==> src/rtl/imem_arb_pkg.sv <==
// Shared types and constants for the instruction/data RAM port arbiter.
package imem_arb_pkg;

  // Arbiter sequencing states.
  typedef enum logic [1:0] {
    ST_IDLE  = 2'd0,
    ST_ISSUE = 2'd1,
    ST_WAIT  = 2'd2,
    ST_DONE  = 2'd3
  } state_t;

  // Which requester currently owns the RAM.
  typedef enum logic [1:0] {
    OWN_NONE  = 2'd0,
    OWN_FETCH = 2'd1,
    OWN_DATA  = 2'd2
  } owner_t;

  // Byte-enable patterns: single-byte lanes and the full word.
  localparam logic [3:0] BE_B0 = 4'b0001;
  localparam logic [3:0] BE_B1 = 4'b0010;
  localparam logic [3:0] BE_B2 = 4'b0100;
  localparam logic [3:0] BE_B3 = 4'b1000;
  localparam logic [3:0] BE_W  = 4'b1111;

  // Width of the RAM latency timer (covers read latencies up to 7).
  localparam int TIMER_W = 3;

endpackage

==> src/rtl/mem_lat_timer.sv <==
// Loadable down-counter that times the RAM read latency window.
// Loaded with LAT-1 on entry to WAIT; last is high once it reaches zero.
module mem_lat_timer
  import imem_arb_pkg::*;
(
  input  logic               clk,
  input  logic               rst,
  input  logic               load,
  input  logic               en,
  input  logic [TIMER_W-1:0] load_val,
  output logic               last
);

  logic [TIMER_W-1:0] count;

  // Load on request, otherwise count down while enabled and stop at zero.
  always_ff @(posedge clk or posedge rst) begin
    if (rst) begin
      count <= '0;
    end else if (load) begin
      count <= load_val;
    end else if (en && (count != '0)) begin
      count <= count - TIMER_W'(1);
    end
  end

  assign last = (count == '0);

endmodule

==> src/rtl/imem_port_arbiter.sv <==
// Arbiter sharing one single-ported word RAM between the IF fetch port
// and the MEM load/store port. Data has fixed priority; every access runs
// IDLE -> ISSUE -> WAIT (LAT cycles) -> DONE with one access outstanding.
module imem_port_arbiter
  import imem_arb_pkg::*;
#(
  parameter int ADDR_W = 6,
  parameter int DATA_W = 32,
  parameter int LAT    = 1,
  parameter int CNT_W  = 16
) (
  input  logic              clk,
  input  logic              rst,
  input  logic              if_req,
  input  logic [31:0]       if_addr,
  output logic [DATA_W-1:0] if_rdata,
  output logic              if_valid,
  input  logic              d_rd,
  input  logic              d_wr,
  input  logic [31:0]       d_addr,
  input  logic [3:0]        d_be,
  input  logic [DATA_W-1:0] d_wdata,
  output logic [DATA_W-1:0] d_rdata,
  output logic              d_valid,
  output logic              stall_if,
  output logic              ram_en,
  output logic [3:0]        ram_we,
  output logic [ADDR_W-1:0] ram_addr,
  output logic [DATA_W-1:0] ram_wdata,
  input  logic [DATA_W-1:0] ram_rdata,
  output logic [CNT_W-1:0]  conflict_cnt
);

  localparam logic [TIMER_W-1:0] LAT_LOAD = TIMER_W'(LAT - 1);

  state_t              state;
  state_t              next_state;
  owner_t              owner;
  logic [ADDR_W-1:0]   acc_addr;
  logic [3:0]          acc_be;
  logic [DATA_W-1:0]   acc_wdata;
  logic                acc_write;
  logic [DATA_W-1:0]   if_rdata_q;
  logic [DATA_W-1:0]   d_rdata_q;
  logic [CNT_W-1:0]    conflict_q;
  logic                data_req;
  logic                fetch_blocked;
  logic                timer_last;
  logic                unused_addr_bits;

  assign data_req = d_rd | d_wr;

  // Only the word-address bits reach the RAM; the rest wrap around.
  assign unused_addr_bits = ^{if_addr[31:ADDR_W+2], if_addr[1:0],
                              d_addr[31:ADDR_W+2], d_addr[1:0]};

  mem_lat_timer u_timer (
    .clk      (clk),
    .rst      (rst),
    .load     (state == ST_ISSUE),
    .en       (state == ST_WAIT),
    .load_val (LAT_LOAD),
    .last     (timer_last)
  );

  // State register.
  always_ff @(posedge clk or posedge rst) begin
    if (rst) begin
      state <= ST_IDLE;
    end else begin
      state <= next_state;
    end
  end

  // Next-state logic: any request leaves IDLE, WAIT holds until the timer expires.
  always_comb begin
    next_state = state;
    case (state)
      ST_IDLE:  if (data_req || if_req) next_state = ST_ISSUE;
      ST_ISSUE: next_state = ST_WAIT;
      ST_WAIT:  if (timer_last) next_state = ST_DONE;
      ST_DONE:  next_state = ST_IDLE;
      default:  next_state = ST_IDLE;
    endcase
  end

  // RAM strobes during ISSUE and completion pulses during DONE.
  always_comb begin
    ram_en    = 1'b0;
    ram_we    = 4'b0000;
    ram_addr  = '0;
    ram_wdata = '0;
    if_valid  = 1'b0;
    d_valid   = 1'b0;
    case (state)
      ST_ISSUE: begin
        ram_en    = 1'b1;
        ram_addr  = acc_addr;
        ram_wdata = acc_wdata;
        if ((owner == OWN_DATA) && acc_write) ram_we = acc_be;
      end
      ST_DONE: begin
        if_valid = (owner == OWN_FETCH);
        d_valid  = (owner == OWN_DATA);
      end
      default: begin
        ram_en = 1'b0;
      end
    endcase
  end

  // Grant in IDLE (data first, an rd+wr pair counts as a store) and release after DONE.
  always_ff @(posedge clk or posedge rst) begin
    if (rst) begin
      owner     <= OWN_NONE;
      acc_addr  <= '0;
      acc_be    <= 4'b0000;
      acc_wdata <= '0;
      acc_write <= 1'b0;
    end else if (state == ST_IDLE) begin
      if (data_req) begin
        owner     <= OWN_DATA;
        acc_addr  <= d_addr[ADDR_W+1:2];
        acc_be    <= d_be;
        acc_wdata <= d_wdata;
        acc_write <= d_wr;
      end else if (if_req) begin
        owner     <= OWN_FETCH;
        acc_addr  <= if_addr[ADDR_W+1:2];
        acc_be    <= 4'b0000;
        acc_wdata <= '0;
        acc_write <= 1'b0;
      end
    end else if (state == ST_DONE) begin
      owner <= OWN_NONE;
    end
  end

  // Capture read data on the last WAIT cycle into the owner's register; stores leave d_rdata alone.
  always_ff @(posedge clk or posedge rst) begin
    if (rst) begin
      if_rdata_q <= '0;
      d_rdata_q  <= '0;
    end else if ((state == ST_WAIT) && timer_last) begin
      if (owner == OWN_FETCH) begin
        if_rdata_q <= ram_rdata;
      end else if ((owner == OWN_DATA) && !acc_write) begin
        d_rdata_q <= ram_rdata;
      end
    end
  end

  assign fetch_blocked = if_req &&
                         ((owner == OWN_DATA) || ((state == ST_IDLE) && data_req));

  // Saturating count of cycles in which the fetch is held off by data.
  always_ff @(posedge clk or posedge rst) begin
    if (rst) begin
      conflict_q <= '0;
    end else if (fetch_blocked && (conflict_q != '1)) begin
      conflict_q <= conflict_q + CNT_W'(1);
    end
  end

  assign stall_if     = fetch_blocked && !rst;
  assign if_rdata     = if_rdata_q;
  assign d_rdata      = d_rdata_q;
  assign conflict_cnt = conflict_q;

endmodule

==> config.mk <==
export PLATFORM = asap7
export DESIGN_NAME = imem_port_arbiter
export DESIGN_NICKNAME = d
export VERILOG_FILES = /design/src/rtl/imem_arb_pkg.sv /design/src/rtl/mem_lat_timer.sv /design/src/rtl/imem_port_arbiter.sv
export SDC_FILE = /design/constraint.sdc
export NUM_CORES = 1
export LEC_CHECK = 0
export BUFFER_PORTS_ARGS = -buffer_cell BUFx4_ASAP7_75t_R
export CORE_MARGIN = 1.5
export CORE_UTILIZATION = 50
export CORNER = WC
export CTS_BUF_LIST = BUFx16f_ASAP7_75t_R
export DETAILED_ROUTE_END_ITERATION = 8
export PLACE_DENSITY = 0.81
export SLEW_MARGIN = 25
export SYNTH_ARGS = -nofsm -noshare
export SYNTH_HDL_FRONTEND = slang
export SYNTH_SLANG_ARGS = --single-unit
==> constraint.sdc <==
# times in ps, capacitances in fF
create_clock -name clk -period 1469 [get_ports clk]
set_clock_uncertainty 15 [all_clocks]
set_input_delay 220.35 -clock clk [delete_from_list [all_inputs] [get_ports clk]]
set_output_delay 220.35 -clock clk [all_outputs]
set_load 2 [all_outputs]
==> asap7_excerpts/config.mk <==
# Excerpt of asap7/config.mk
# A value set with ?= is a default, which the design's own settings replace.
export DONT_USE_CELLS          = *x1p*_ASAP7* *xp*_ASAP7*
export DONT_USE_CELLS          += SDF* ICG*
export PLACE_DENSITY ?= 0.60
export MIN_ROUTING_LAYER       ?= M2
export MIN_CLK_ROUTING_LAYER   ?= M4
export MAX_ROUTING_LAYER       ?= M7
==> asap7_excerpts/tech.lef <==
# Excerpt of asap7/lef/asap7_tech_1x_201209.lef
LAYER M2
  TYPE ROUTING ;
  DIRECTION HORIZONTAL ;
  WIDTH 0.018 ;
  PITCH 0.045 0.036 ;
END M2
LAYER M3
  TYPE ROUTING ;
  DIRECTION VERTICAL ;
  PITCH 0.036 ;
  WIDTH 0.018 ;
END M3
LAYER M4
  TYPE ROUTING ;
  DIRECTION HORIZONTAL ;
  PITCH 0.048 ;
  WIDTH 0.024 ;
END M4
LAYER M5
  TYPE ROUTING ;
  DIRECTION VERTICAL ;
  PITCH 0.048 ;
  WIDTH 0.024 ;
END M5
LAYER M6
  TYPE ROUTING ;
  DIRECTION HORIZONTAL ;
  PITCH 0.064 ;
  WIDTH 0.032 ;
END M6
LAYER M7
  TYPE ROUTING ;
  DIRECTION VERTICAL ;
  PITCH 0.064 ;
  WIDTH 0.032 ;
  TYPE ROUTING ;
  DIRECTION VERTICAL ;
END M7
# Excerpt of asap7/lef/asap7sc7p5t_28_R_1x_220121a.lef
SITE asap7sc7p5t
  CLASS CORE ;
  SIZE 0.054 BY 0.270 ;
END asap7sc7p5t
==> asap7_excerpts/setRC.tcl <==
# Excerpt of asap7/setRC.tcl
# kohm/um and fF/um, for estimates until the routed wires are extracted.
set_layer_rc -layer M2 -resistance 4.62311E-02 -capacitance 1.84542E-01
set_layer_rc -layer M3 -resistance 3.63251E-02 -capacitance 1.53955E-01
set_layer_rc -layer M4 -resistance 2.03083E-02 -capacitance 1.89434E-01
set_layer_rc -layer M5 -resistance 1.93005E-02 -capacitance 1.71593E-01
set_layer_rc -layer M6 -resistance 1.18619E-02 -capacitance 1.76146E-01
set_layer_rc -layer M7 -resistance 1.25311E-02 -capacitance 1.47030E-01
set_wire_rc -signal -resistance 3.23151E-02 -capacitance 1.73323E-01
set_wire_rc -clock -resistance 5.13971E-02 -capacitance 1.44549E-01
==> asap7_excerpts/cells.lib <==
/* Excerpt of the cell library that the flow read, with its values unchanged. It holds, for a
   selection of cell families, the type with the most instances after synthesis (run 1). Some cells
   of the worst setup path after layout (run 1) are included. Some of that path's arcs have their
   delay table, with only the index points near the path's slews and loads. The other tables are
   samples, cut to their first index points. All files have the units and conditions of the first.
   Other cells, attributes and tables are omitted. */
/* asap7/lib/NLDM/asap7sc7p5t_INVBUF_RVT_SS_nldm_220122.lib.gz */
library (asap7sc7p5t_INVBUF_RVT_SS_nldm_211120) {
  delay_model : table_lookup;
  capacitive_load_unit (1,ff);
  leakage_power_unit : "1pW";
  time_unit : "1ps";
  voltage_unit : "1V";
  input_threshold_pct_fall : 50;
  input_threshold_pct_rise : 50;
  nom_temperature : 100;
  nom_voltage : 0.63;
  output_threshold_pct_fall : 50;
  output_threshold_pct_rise : 50;
  slew_lower_threshold_pct_fall : 10;
  slew_lower_threshold_pct_rise : 10;
  slew_upper_threshold_pct_fall : 90;
  slew_upper_threshold_pct_rise : 90;
  operating_conditions (PVT_0P63V_100C) {
    process : 1;
    temperature : 100;
    voltage : 0.63;
  }
  lu_table_template (delay_template_7x7_x1) {
    variable_1 : input_net_transition;
    variable_2 : total_output_net_capacitance;
  }
  cell (BUFx2_ASAP7_75t_R) {
    area : 0.0729;
    leakage_power () {
      value : 1885.9;
    }
    pin (Y) {
      direction : output;
      function : "A";
      max_capacitance : 92.16;
    }
    pin (A) {
      direction : input;
      capacitance : 0.5065;
    }
  }
  cell (BUFx4_ASAP7_75t_R) {
    area : 0.10206;
    pin (Y) {
      direction : output;
      function : "A";
      max_capacitance : 184.32;
      timing () {
        related_pin : "A";
        timing_sense : positive_unate;
        timing_type : combinational;
        cell_rise (delay_template_7x7_x1) {
          index_1 ("20, 40, 80");
          index_2 ("2.88, 5.76, 11.52");
          values ( \
            "38.878, 44.8562, 55.1494", \
            "46.5593, 52.5005, 62.7893", \
            "59.8078, 65.8752, 76.1721" \
          );
        }
      }
    }
    pin (A) {
      direction : input;
      capacitance : 0.511385;
    }
  }
  cell (INVx1_ASAP7_75t_R) {
    area : 0.04374;
    leakage_power () {
      value : 707.158;
    }
    pin (Y) {
      direction : output;
      function : "!A";
      max_capacitance : 46.08;
    }
    pin (A) {
      direction : input;
      capacitance : 0.578766;
    }
  }
  cell (INVx2_ASAP7_75t_R) {
    area : 0.05832;
    pin (Y) {
      direction : output;
      function : "!A";
      max_capacitance : 92.16;
      timing () {
        related_pin : "A";
        timing_sense : negative_unate;
        timing_type : combinational;
        cell_rise (delay_template_7x7_x1) {
          index_1 ("80, 160");
          index_2 ("11.52, 23.04, 46.08, 92.16");
          values ( \
            "69.9361, 106.631, 179.957, 326.987", \
            "95.3076, 137.415, 210.504, 357.275" \
          );
        }
      }
    }
    pin (A) {
      direction : input;
      capacitance : 1.10936;
    }
  }
}
/* asap7/lib/NLDM/asap7sc7p5t_SEQ_RVT_SS_nldm_220123.lib */
library (asap7sc7p5t_SEQ_RVT_SS_nldm_220123) {
  lu_table_template (delay_template_7x7) {
    variable_1 : input_net_transition;
    variable_2 : total_output_net_capacitance;
  }
  power_lut_template (passive_power_template_7x1) {
    variable_1 : input_transition_time;
  }
  cell (DFFASRHQNx1_ASAP7_75t_R) {
    area : 0.37908;
    leakage_power () {
      value : 4004.39;
    }
    pin (QN) {
      direction : output;
      function : "IQN";
      max_capacitance : 46.08;
      timing () {
        related_pin : "CLK";
        timing_sense : non_unate;
        timing_type : rising_edge;
        cell_fall (delay_template_7x7) {
          index_1 ("10, 20");
          index_2 ("2.88, 5.76, 11.52");
          values ( \
            "105.75, 126.286, 158.988", \
            "109.433, 129.978, 162.66" \
          );
        }
      }
    }
    pin (CLK) {
      direction : input;
      capacitance : 0.433982;
      internal_power () {
        when : "(!D * !RESETN * !SETN * !QN)";
        rise_power (passive_power_template_7x1) {
          index_1 ("5, 10, 20");
          values ( \
            "0.212268, 0.210696, 0.208206" \
          );
        }
      }
    }
    pin (D) {
      direction : input;
      capacitance : 0.527811;
    }
    pin (RESETN) {
      direction : input;
      capacitance : 0.704025;
    }
    pin (SETN) {
      direction : input;
      capacitance : 1.02641;
    }
    ff (IQN,IQNN) {
      clear : "!SETN";
      clocked_on : "CLK";
      next_state : "!D";
      preset : "!RESETN";
    }
  }
}
/* asap7/lib/NLDM/asap7sc7p5t_SIMPLE_RVT_SS_nldm_211120.lib.gz */
library (asap7sc7p5t_SIMPLE_RVT_SS_nldm_211120) {
  lu_table_template (delay_template_7x7_x1) {
    variable_1 : input_net_transition;
    variable_2 : total_output_net_capacitance;
  }
  cell (NOR2x1_ASAP7_75t_R) {
    area : 0.08748;
    pin (Y) {
      direction : output;
      function : "(!A * !B)";
      max_capacitance : 46.08;
      timing () {
        related_pin : "B";
        timing_sense : negative_unate;
        timing_type : combinational;
        cell_rise (delay_template_7x7_x1) {
          index_1 ("40, 80");
          index_2 ("0.72, 1.44, 2.88");
          values ( \
            "20.4932, 26.8619, 36.9603", \
            "25.4163, 33.7926, 47.462" \
          );
        }
      }
    }
    pin (A) {
      direction : input;
      capacitance : 0.940205;
    }
    pin (B) {
      direction : input;
      capacitance : 0.955654;
    }
  }
  cell (OR4x1_ASAP7_75t_R) {
    area : 0.10206;
    pin (Y) {
      direction : output;
      function : "(A) + (B) + (C) + (D)";
      max_capacitance : 46.08;
      timing () {
        related_pin : "D";
        timing_sense : positive_unate;
        timing_type : combinational;
        cell_fall (delay_template_7x7_x1) {
          index_1 ("40, 80, 160");
          index_2 ("1.44, 2.88, 5.76");
          values ( \
            "69.2171, 79.3043, 96.0238", \
            "74.7798, 84.9038, 101.72", \
            "81.9544, 92.5313, 109.861" \
          );
        }
      }
    }
    pin (A) {
      direction : input;
      capacitance : 0.553988;
    }
    pin (B) {
      direction : input;
      capacitance : 0.50988;
    }
    pin (C) {
      direction : input;
      capacitance : 0.505853;
    }
    pin (D) {
      direction : input;
      capacitance : 0.524946;
    }
  }
}
# ---- Yosys cells after proc, flatten, opt, wreduce, memory -nomap -nowiden
# Index checks and enable logic that the tools add are counted.
dict set report totals {
  register_bits 130
  inputBits 137
  out_inout_bits 126
  wordCells 70
}
dict set report op_classes {
  n_addsub 2
  n_eq_ne 9
  muxes 24
  bitwise_logic 2
  n_reduce_logical 23
}
# operator n
set op_table {}
lappend op_table {{$mux 32} 3}
lappend op_table {{$mux 6} 3}
lappend op_table {{$add 16x1->16 const B} 1}
lappend op_table {{$mux 4} 4}
lappend op_table {{$ne 16x16->1 const B} 1}
lappend op_table {{$mux 2} 6}
lappend op_table {{$logic_and 1x1->1} 8}
lappend op_table {{$pmux 2 s4} 1}
lappend op_table {{$reduce_and 2->1} 4}
lappend op_table {{$eq 2x2->1 const B} 3}
lappend op_table {{$mux 3} 2}
lappend op_table {{$reduce_bool 2->1} 3}
lappend op_table {{$mux 1} 5}
lappend op_table {{$eq 2x1->1 const B} 2}
lappend op_table {{$ne 2x2->1 const B} 2}
lappend op_table {{$logic_not 3->1} 1}
lappend op_table {{$ne 3x3->1 const B} 1}
lappend op_table {{$reduce_and 3->1} 1}
lappend op_table {{$reduce_bool 3->1} 1}
lappend op_table {{$sub 3x1->3 const B} 1}
lappend op_table {{$logic_not 1->1} 2}
lappend op_table {{$logic_not 2->1} 1}
lappend op_table {{$logic_or 1x1->1} 2}
lappend op_table {{$not 1->1} 1}
lappend op_table {{$or 1x1->1} 1}

# ---- Logic depth before layout (Yosys ltp)
# Gate-level depths: netlist (run 1).
dict set report depth {
  ltp_word 5
  depth_mapped 6
  mapped_depth_nobuf 5
}

# ---- Cells and area by module
# Synthesis (run 1) repeated with hierarchy kept, for this count alone.
dict set report hier_totals {
  hier_cells 651
  hier_area_um2 92.685
}
# mod instances cells_per_inst area_per_inst_um2 seq_area_each_um2
set by_module_without_submodules {}
lappend by_module_without_submodules {imem_port_arbiter 1 632 90.104 48.143}
lappend by_module_without_submodules {mem_lat_timer 1 19 2.581 1.137}

# ---- Least setup slack after synthesis (run 1)
# OpenSTA, ideal clock, no wires.
dict set report synth_path {
  path_type {in2out}
  from {input port rst}
  to {output port stall_if}
  arrival_ps 1007.8
  required_time_ps 1233.6
  path_slack_ps 225.9
  cell_stages 2
  path_buffers 0
  cell_sequence {INVx1 AND3x1}
}
dict set report synth_between {
  elab_chain_cells 2
}
# element line_no
set synth_lines {}
lappend synth_lines {{from (decl)} imem_port_arbiter.sv:13} ;# input logic rst,
lappend synth_lines {{$logic_not 1->1} imem_port_arbiter.sv:165} ;# assign stall_if = fetch_blocked && !rst;
lappend synth_lines {{$logic_and 1x1->1} imem_port_arbiter.sv:165}
lappend synth_lines {{to (decl)} imem_port_arbiter.sv:25} ;# output logic stall_if,
# No other way between the ends.

# ---- Worst setup path after layout (run 1)
dict set report layout_path {
  from {register state[0]}
  to {output port ram_we[1]}
}
dict set report layout_between {
  elab_chain_cells 2
}
# element line_no
set layout_lines {}
lappend layout_lines {{from (decl)} imem_port_arbiter.sv:36} ;# state_t state;
lappend layout_lines {{from (signal assigned)} imem_port_arbiter.sv:71} ;# state <= next_state;
lappend layout_lines {{$eq 2x1->1} imem_port_arbiter.sv:95} ;# case (state)
lappend layout_lines {{$mux 4} imem_port_arbiter.sv:95}
lappend layout_lines {{to (decl)} imem_port_arbiter.sv:27} ;# output logic [3:0] ram_we,
# No other way between the ends.

# ---- Use of the excerpt's cells after synthesis (run 1)
# cell_type n area_um2
set synth_cell_usage {}
lappend synth_cell_usage {DFFASRHQNx1 130 49.280}
lappend synth_cell_usage {INVx1 128 5.599}
lappend synth_cell_usage {BUFx2 75 5.468}
lappend synth_cell_usage {NOR2x1 15 1.312}
lappend synth_cell_usage {OR4x1 4 0.408}
lappend synth_cell_usage {{other types (24)} 292 29.860}
lappend synth_cell_usage {{all cells} 644 91.927}

# ---- Cell delays on the worst setup path of the routed design (run 1)
# Extracted parasitics: loads include the wires, and delays are computed at the effective capacitance, not at the whole load.
dict set report layout_launch {
  path_type {reg2out}
  launch_clock_arrival_ps 80.8
}
# cell_type arc edges input_wire_delay_ps input_transition_ps fanout load_fF arc_delay_ps
set layout_path_arcs {}
lappend layout_path_arcs {DFFASRHQNx1 CLK->QN rise->fall 0.0 14.9 13 9.81 150.6}
lappend layout_path_arcs {INVx2 A->Y fall->rise 1.1 131.3 35 24.72 128.0}
lappend layout_path_arcs {NAND2x1 B->Y rise->fall 3.6 203.4 9 8.98 101.9}
lappend layout_path_arcs {OR4x1 D->Y fall->fall 0.4 134.3 4 4.54 99.7}
lappend layout_path_arcs {NOR2x1 B->Y fall->rise 0.6 65.3 1 0.86 25.1}
lappend layout_path_arcs {BUFx4 A->Y rise->rise 0.1 32.4 1 2.33 42.4}
dict set report layout_capture {
  arrival_ps 634.5
  required_time_ps 1233.7
  path_slack_ps 599.1
}

==> run_results.csv, run 1 <==
group,metric,value,unit
critical_path,critPathSlowestCell,"DFFASRHQNx1",
hold_path,min_path_cells,1,
timing,slew_headroom,35.9,%
critical_path,cp_slowest_stage_delay,151,ps
global_route,track_usage,9.27,%
placement,gp_congestion,0.549,
yosys,yosys.cell_count.top_type,"DFFASRHQNx1",
yosys,synth_seq_area_share,53.6,%
clock_tree,clkSlewWorstSetupHoldPaths,15,ps
critical_path,worstPathRequired,1234,ps
critical_path,arrival,635,ps
floorplan,pin_count,263,
timing,hold_violations,0,
yosys,synth_top_area_share,53.6,%
clock_tree,clk_path_buf_depth,2,
floorplan,die_x,16.6,um
layout,nNetsFinal,1072,
layout,n_antenna_cell,0,
timing,worst_slew_pin_slew,205,ps
power,leakagePower,1330,nW
floorplan,core_area,179,um2
routing,routed_wl,2.12,mm
yosys,ys_ff_latch,130,
global_route,m4_usage,6.08,%
yosys,yosys.area.top_type,"DFFASRHQNx1",
placement,place_hpwl,1.53,mm
floorplan,fp-row-count,49,
routing,postRouteAntennaNets,0,
critical_path,critPathCaptureType,"output port",
floorplan,die_height,16.6,um
status,status,"finished clean",
hold_path,hold_start,"conflict_cnt[15]",
critical_path,crit_buf_inv,2,
critical_path,r2r_start,"state[1]",
yosys,synth_area_leaders,"DFFASRHQNx1 54%, OA21x2 8.1%, INVx1 6.1%",
yosys,yosysWarnings,1,
clock_tree,post_cts_resized,0,
power,pwr-share-comb,45.6,%
timing,fin_tns_setup,0,ps
routing,routedWlPerCell,2.03,um
routing,vias,6793,
layout,drive_above_1_share,37.9,%
global_route,grt_pass1_vias,6334,
critical_path,cp.depth,5,
layout,area_delta_synth_final,34.9,%
clock_tree,htree_levels,4,
global_route,m2_usage,20.3,%
power,p_int,0.319,mW
global_route,grt_first_pass_wirelength,3.30,mm
timing,hold_ws,73.8,ps
critical_path,crit_type,"flop to output port",
routing,wl_m3,954,um
global_route,grt_max_degree,80,
floorplan,initial_core_util,51.5,%
power,seq_power_share,33.4,%
placement,io_buffers,210,
timing,rsz0062_at_grt,"no",
hold_path,min_path_type,"flop to flop",
timing,setup_viol_count_final,0,
routing,drcViolationCount,0,
routing,first_pass_iters,4,
clock_tree,cts_tree,"built",
timing,max_freq,1150,MHz
power,p_sw,0.160,mW
floorplan,dieArea,274,um2
clock_tree,cts.sinks,130,
power,p_per_area,3870,nW/um2
clock_tree,clk_latency,81,ps
clock_tree,postCtsSetupBuffers,0,
yosys,synth-main-ff-cell,"DFFASRHQNx1",
global_route,grt-ovfl-total,0,
clock_tree,postCtsHoldBufs,0,
run,cap_violations,0,
power,netSwitchingFraction,33.3,%
timing,drv_slew,0,
critical_path,start_kind,"flop",
timing,fin_crit,870,ps
critical_path,path_delay_family,"simple AND/OR/NAND/NOR gates",
critical_path,path_cells,"INVx2 -> NAND2x1 -> OR4x1 -> NOR2x1 -> BUFx4",
power,clkPwrFrac,21.1,%
timing,layout_worst_path_cycle_share,59.2,%
routing,vias_per_cell,6.50,
yosys,synth_area,91.9,um2
routing,wl_m2,740,um
clock_tree,cts_buffers,17,
yosys,avgSynthCellArea,0.143,um2
critical_path,worst-r2r-cell-count,6,
critical_path,r2r_slack,673,ps
global_route,grtUsagem3,16.8,%
critical_path,cp_max_fo,35,
power,ir_drop,1.18,mV
clock_tree,clock-root-buffer,"BUFx16f",
yosys,async_flop_share,100,%
routing,drt-initial-drc-count,135,
yosys,syn_inst,644,
global_route,busiest_layer,"M2",
yosys,ys_types,29,
critical_path,crit_start,"state[0]",
yosys,ys_top_cells_by_count,"130 x DFFASRHQNx1, 128 x INVx1, 75 x BUFx2, 73 x OA21x2, 43 x AO21x1",
routing,wl_m4,335,um
routing by layer:
layer	vias to the layer above	share of wire [%]
M1	2515	-
M2	3660	35
M3	511	45
M4	107	16
M5	0	4.1
M6	0	0
M7	-	0
path summary, 6_finish.rpt:
kind / endpoint
worst max-delay path: ram_we[1]
worst min-delay path: conflict_cnt[15]
worst max register to register: d_rdata[31]
worst min register to register: conflict_cnt[15]
max in group asynchronous: acc_wdata[16]
min in group asynchronous: d_rdata[30]
worst register-to-register path, stage by stage, from the launching register on:
cell	delay, ps
DFFASRHQNx1	163
BUFx2	119
INVx1	73
AND5x2	118
NAND2x1	100
BUFx2	109
OA21x2	66
power groups by stage:
stage | clock network, mW | registers [mW] | logic [mW]
global route | 0.105 | 0.163 | 0.230
finish | 0.101 | 0.160 | 0.219
detailed placement | 0 | 0.161 | 0.219
CTS | 0.102 | 0.160 | 0.220
floorplan | 0 | 0.157 | 0.167
global placement | 0 | 0.161 | 0.217
cell families after synthesis:
family | share of synthesized area, %
other cells | 0.0476
xor+xnor | 2.11
flops | 53.6
compound gates | 18.2
buf+inv | 12.0
simple gates | 14.0
registers in the layout (all words and copies together) (netlist names):
register,count
acc_write,1
owner,2
if_rdata,32
d_rdata,32
state,2
acc_be,4
u_timer.count,3
conflict_cnt,16
acc_addr,6
acc_wdata,32
area by class of cell:
| cell class | count | area, um2 |
|---|---|---|
| clock buffers | 17 | 5.45 |
| clock inverters | 14 | 0.933 |
| fillers | 950 | 54.6 |
| inverters | 128 | 5.66 |
| multi-input cells | 310 | 31.5 |
| flip-flops and latches | 130 | 49.3 |
| well taps | 98 | 2.86 |
| tie cells | 130 | 5.69 |
| repair buffers | 218 | 22.6 |
through the flow:
stage          power [mW]  utilization (%)  cell area (um2)  worst slack [ps]  instances
2_1_floorplan       0.324                -             97.6               226        773
3_3_place_gp        0.378             65.5              117               680       1012
3_5_place_dp        0.380             65.5              117               679       1012
4_1_cts             0.482             69.1              123               596       1043
5_1_grt             0.497             69.4              124               572       1045
6_report            0.480             69.4              124               599       1045
cell usage in the layout, fill, tap and decap left out, drive strengths merged, types with 4 or more instances in the layout:
cell / synthesis / routed
INV: 128 / 142
TIEHI: 1 / 130
AO21: 43 / 43
OR5: 4 / 4
OR3: 5 / 5
DFFASRHQN: 130 / 130
NAND2: 42 / 42
OAI21: 4 / 4
AO32: 38 / 38
AND3: 38 / 38
BUF: 75 / 235
OA21: 73 / 73
OR4: 10 / 10
NOR2: 15 / 15
AND2: 9 / 9
XNOR2: 11 / 11
OR2: 5 / 5
Note: power is estimated with default switching activity, not from simulation.
==> inputs of run 2 (changes only) <==
CORE_UTILIZATION = 46   (was 50)
PLACE_DENSITY = 0.78   (was 0.81)
clock period = 737 ps   (was 1469 ps; I/O delays follow)
==> run 2 against run 1 <==
Net effect:
- global-route usage down 0.54 points
- design area up 1.3%
- die area up 7.1%
- power up 100%
- critical path depth unchanged
- final cell count up 1.7%
- clock power up 110%
- via count up 0.82%
- sequential power up 96%
- count of clock-buffer cells in the layout unchanged
- critical path type unchanged
- combinational power up 110%
==> run_results.csv, run 2 (same netlist as run 1, synthesis figures left out) <==
group,metric,value,unit
status,status,"finished clean",
floorplan,pin_count,263,
routing,wl_m2,767,um
routing,vias,6849,
critical_path,r2r_start,"u_timer.count[0]",
timing,fin_crit,649,ps
timing,setup_viol_count_final,0,
clock_tree,cts_buffers,17,
critical_path,worstPathRequired,611,ps
timing,drv_slew,0,
layout,layout_commonest_cell,"BUFx4",
floorplan,dieArea,294,um2
global_route,track_usage,8.72,%
routing,wl_m4,364,um
floorplan,core_area,194,um2
routing,routed_wl,2.14,mm
clock_tree,post_cts_resized,0,
placement,dp_cells,1027,
timing,hold_violations,0,
routing,first_pass_iters,6,
power,netSwitchingFraction,33.6,%
global_route,grt_pass1_vias,6263,
routing,wl_m3,929,um
power,ir_drop,2.45,mV
clock_tree,clkSlewWorstSetupHoldPaths,16,ps
timing,layout_worst_path_cycle_share,88.1,%
critical_path,critPathCaptureType,"output port",
clock_tree,postCtsSetupBuffers,0,
routing,drcViolationCount,0,
timing,worst_slew_pin_slew,206,ps
clock_tree,clk_latency,82,ps
routing,drt-initial-drc-count,188,
placement,gp_congestion,0.563,
clock_tree,clk_path_buf_depth,2,
layout,fill_cells,954,
layout,drive_above_1_share,39.0,%
critical_path,cp_max_fo,41,
global_route,grt_max_degree,78,
timing,fin_tns_setup,0,ps
layout,layout_common_cells,"210 x BUFx4, 130 x DFFASRHQNx1, 130 x TIEHIx1",
global_route,grt-ovfl-total,0,
critical_path,arrival,524,ps
timing,rsz0062_at_grt,"no",
global_route,grt_first_pass_wirelength,3.32,mm
timing,slew_headroom,35.6,%
clock_tree,postCtsHoldBufs,0,
clock_tree,clock-root-buffer,"BUFx16f",
floorplan,die_height,17.1,um
layout,nNetsFinal,1085,
power,clkPwrFrac,21.5,%
placement,post-place-ws,166,ps
power,p_sw,0.326,mW
timing,postLayoutSetupSlackWorst,87.7,ps
critical_path,crit_start,"state[1]",
floorplan,die_x,17.1,um
routing,postRouteAntennaNets,0,
placement,place_hpwl,1.55,mm
clock_tree,cts.sinks,130,
layout,stdcell_count,1063,
power,p_int,0.643,mW
layout,area_delta_synth_final,36.7,%
placement,io_buffers,210,
clock_tree,cts_tree,"built",
layout,n_antenna_cell,0,
hold_path,min_path_type,"input port to async pin",
floorplan,fp-row-count,51,
routing,routedWlPerCell,2.02,um
layout,fin_util,64.8,%
routing,vias_per_cell,6.44,
power,seq_power_share,32.3,%
clock_tree,htree_levels,4,
power,pwr-share-comb,46.3,%
power,leakagePower,1360,nW
critical_path,crit_type,"flop to output port",
floorplan,initial_core_util,47.4,%
timing,hold_ws,53.9,ps
run,cap_violations,0,
timing,max_freq,1540,MHz
critical_path,start_kind,"flop",
power,p_per_area,7720,nW/um2
-- run 2: changes by cell type in the layout (fill, tap and decap cells not counted), sizes merged --
cell  delta
INV      +1
BUF     +13
-- run 2: through the flow --
step / power (mW) / area (um2)
after detailed placement: 0.765 / 118
after global placement: 0.758 / 118
after global routing: 1.01 / 126
after floorplan: 0.644 / 97.6
after CTS: 0.974 / 125
final: 0.970 / 126
-- run 2: power by group through the flow --
| stage | Combinational [mW] | Sequential, mW | Clock (mW) |
|---|---|---|---|
| floorplan | 0.332 | 0.313 | 0 |
| global placement | 0.443 | 0.315 | 0 |
| detailed placement | 0.449 | 0.316 | 0 |
| CTS | 0.450 | 0.314 | 0.210 |
| global route | 0.471 | 0.318 | 0.216 |
| finish | 0.449 | 0.313 | 0.208 |
-- run 2: worst paths after layout --
| path | end | slack, ps | cells after the start |
|---|---|---|---|
| max in group asynchronous | d_rdata[9] | 391 | 5 |
| max reg2reg | d_rdata[9] | 191 | 5 |
| min | conflict_cnt[11] | 54 | 2 |
| max | ram_we[2] | 88 | 5 |
| min in group clk | acc_wdata[7] | 60 | 2 |
| min reg2reg | conflict_cnt[15] | 74 | 1 |
-- run 2: worst max-delay path, cell delays in order, from the launching register on --
cell,delay (ps)
DFFASRHQNx1,92
BUFx3,77
NAND2x1,113
OR4x1,80
NOR2x1,29
BUFx4,47
-- run 2: routing by layer --
metal | vias to the layer above | GRT usage [%] | part of all wire [%]
M6 | 0 | 0 | 0
M2 | 3656 | 19.9 | 36
M3 | 551 | 14.9 | 43
M5 | 0 | 2.57 | 3.8
M1 | 2542 | - | -
M4 | 100 | 6.12 | 17
M7 | - | 0 | 0
-- run 2: final cells by class --
class                           count  area (um2)  share of cell area (%)
Multi-Input combinational cell    310        31.5                    25.1
Clock inverter                     15        1.20                   0.951
Inverter                          128        5.67                    4.51
Timing Repair Buffer              231        23.9                    19.0
Tap cell                          102        2.97                    2.37
Sequential cell                   130        49.3                    39.2
Clock buffer                       17        5.45                    4.34
Tie cell                          130        5.69                    4.52
==> inputs of run 3 (changes only) <==
ABC_AREA = 1   (was unset)
CORE_UTILIZATION = 47   (was 46)
PLACE_DENSITY = 0.79   (was 0.78)
==> run 3 against run 2 <==
Net effect:
- critical path depth is the same
- count of clock-buffer cells in the layout unchanged
- global-route usage rose by 0.41 points
- first-iteration DRC count rose by 8.5%
- core utilization is essentially flat
- hold slack gained 4.7 ps
- routed wire length increased by 6.8%
- final cell count up 11%
- setup slack gained 57 ps
- flip-flop and latch count did not move
- sequential share of layout area shrank 2.3 points
- via count grew 6.5%
- critical path type unchanged
- largest power group unchanged
==> run_results.csv, run 3 <==
group,metric,value,unit
timing,rsz0062_at_grt,"no",
clock_tree,postCtsHoldBufs,0,
power,p_sw,0.339,mW
placement,place_hpwl,1.69,mm
power,p_per_area,7090,nW/um2
critical_path,worstPathRequired,611,ps
layout,layout_common_cells,"210 x BUFx4, 164 x INVx1, 130 x DFFASRHQNx1, 130 x TIEHIx1, 80 x AO21x1",
clock_tree,clkSlewWorstSetupHoldPaths,16,ps
placement,gp_congestion,0.558,
layout,nNetsFinal,1194,
power,clkPwrFrac,21.8,%
timing,hold_violations,0,
timing,drv_slew,0,
yosys,yosysWarnings,1,
floorplan,fp-row-count,53,
layout,layout_commonest_cell,"BUFx4",
floorplan,initial_core_util,47.5,%
global_route,track_usage,9.13,%
yosys,syn_inst,722,
yosys,synth_area,97.9,um2
power,leakagePower,1460,nW
critical_path,arrival,467,ps
yosys,synth_seq_area_share,50.3,%
power,pwr-share-comb,46.4,%
layout,fin_util,64.8,%
floorplan,dieArea,304,um2
yosys,synth-main-ff-cell,"DFFASRHQNx1",
yosys,synth_top_area_share,50.3,%
clock_tree,clk_path_buf_depth,2,
critical_path,cp_max_fo,11,
routing,wl_m4,326,um
critical_path,critPathCaptureType,"output port",
power,netSwitchingFraction,35.8,%
timing,worst_slew_pin_slew,198,ps
layout,n_antenna_cell,0,
routing,postRouteAntennaNets,0,
clock_tree,clock-root-buffer,"BUFx16f",
routing,routedWlPerCell,1.95,um
run,cap_violations,0,
routing,first_pass_iters,3,
global_route,grt-ovfl-total,0,
global_route,grt_max_degree,75,
timing,setup_viol_count_final,0,
yosys,yosys.cell_count.top_type,"INVx1",
timing,fin_crit,592,ps
status,status,"finished clean",
floorplan,die_x,17.4,um
floorplan,pin_count,263,
clock_tree,cts.sinks,130,
hold_path,min_path_type,"input port to async pin",
yosys,yosys.area.top_type,"DFFASRHQNx1",
routing,vias_per_cell,6.20,
power,power.total,0.947,mW
critical_path,start_kind,"flop",
routing,drcViolationCount,0,
power,seq_power_share,31.7,%
clock_tree,cts_tree,"built",
routing,drt-initial-drc-count,204,
clock_tree,postCtsSetupBuffers,0,
timing,max_freq,1690,MHz
routing,wl_m3,1.04,mm
clock_tree,clk_latency,81,ps
timing,layout_worst_path_cycle_share,80.3,%
layout,drive_above_1_share,29.7,%
yosys,async_flop_share,100,%
placement,io_buffers,210,
critical_path,r2r_slack,176,ps
yosys,synth_area_leaders,"DFFASRHQNx1 50%, INVx1 7.5%, AO21x1 7.2%",
global_route,grt_pass1_vias,6659,
yosys,avgSynthCellArea,0.136,um2
clock_tree,post_cts_resized,0,
yosys,ys_types,28,
power,ir_drop,2.94,mV
timing,slew_headroom,38.3,%
yosys,ys_top_cells_by_count,"168 x INVx1, 130 x DFFASRHQNx1, 81 x AO21x1, 56 x NOR2x1, 53 x NAND2x1",
clock_tree,cts_buffers,17,
floorplan,die_height,17.4,um
floorplan,core_area,206,um2
yosys,ys_ff_latch,130,
clock_tree,htree_levels,4,
power,p_int,0.607,mW
routing,routed_wl,2.29,mm
routing,vias,7297,
routing,wl_m2,833,um
global_route,grt_first_pass_wirelength,3.54,mm
timing,fin_tns_setup,0,ps
critical_path,crit_type,"flop to output port",
layout,area_delta_synth_final,36.4,%
## run 3: cell types whose count changed in the layout (fill, tap and decap cells not counted), moves of 11 or more
cell / change
XOR2x2: +12
AO21x1: +37
NAND2x1: +11
OR3x1: +27
AO32x1: -38
OA21x2: -72
NOR2x1: +41
INVx1: +38
OAI21x1: +11
NAND2x2: +13
AO22x1: +36
## run 3: final cells by class
type / instances / area, um2
clock buffer: 17 / 5.45
clock inverter: 15 / 1.12
fill: 1099 / 72.7
inverter: 173 / 7.74
multi-input combinational: 381 / 38.0
sequential: 130 / 49.3
tap: 106 / 3.09
tie: 130 / 5.69
timing repair buffer: 224 / 23.3
## run 3: worst max-delay path, cell delays in order (launching register included)
cell,delay [ps]
DFFASRHQNx1,150
NAND2x2,65
NOR2x2,30
OA21x2,56
AND2x2,39
BUFx4,42
## run 3: stage by stage
| step | hold slack [ps] | worst slack [ps] | cells | instance area (um2) |
|---|---|---|---|---|
| finish | 58.6 | 145 | 1176 | 134 |
| global route | 55.6 | 132 | 1176 | 134 |
| CTS | 54.8 | 146 | 1172 | 133 |
| detailed placement | 70.0 | 190 | 1140 | 126 |
| global placement | 70.0 | 197 | 1140 | 126 |
| floorplan | 66.1 | 102 | 851 | 104 |
## run 3: power by group through the flow
stage                     logic [mW]  registers (mW)  clock network, mW
after global routing           0.462           0.305              0.215
after global placement         0.433           0.301                  0
after detailed placement       0.436           0.303                  0
after CTS                      0.438           0.301              0.208
after floorplan                0.299           0.297                  0
final                          0.439           0.300              0.207
## run 3: path summary, 6_finish.rpt
kind                             startpoint                to  cells after the start
worst min register to register     owner[1]          owner[1]                      1
min in group clk                d_wdata[23]     acc_wdata[23]                      2
worst max register to register     state[1]   conflict_cnt[0]                      6
worst min-delay path                    rst  conflict_cnt[14]                      2
max in group asynchronous               rst       if_rdata[9]                      5
worst max-delay path               state[1]          stall_if                      5
## run 3: cells by family (layout without fill, tap and decap cells)
logic type	Yosys count	after routing	share of synthesized area [%]
xor+xnor	14	14	2.29
simple gates	228	228	21.8
flops	130	130	50.3
other cells	1	130	0.0447
compound gates	139	139	14.7
buf+inv	210	429	10.9
## run 3: routing by layer
layer  part of all wire (%)  global-route usage [%]  vias up
M7                        0                       0        -
M6                        0                       0        0
M5                      4.1                    2.79        0
M4                       14                    5.04      114
M3                       45                    17.0      490
M2                       36                    20.3     3925
M1                        -                       -     2768
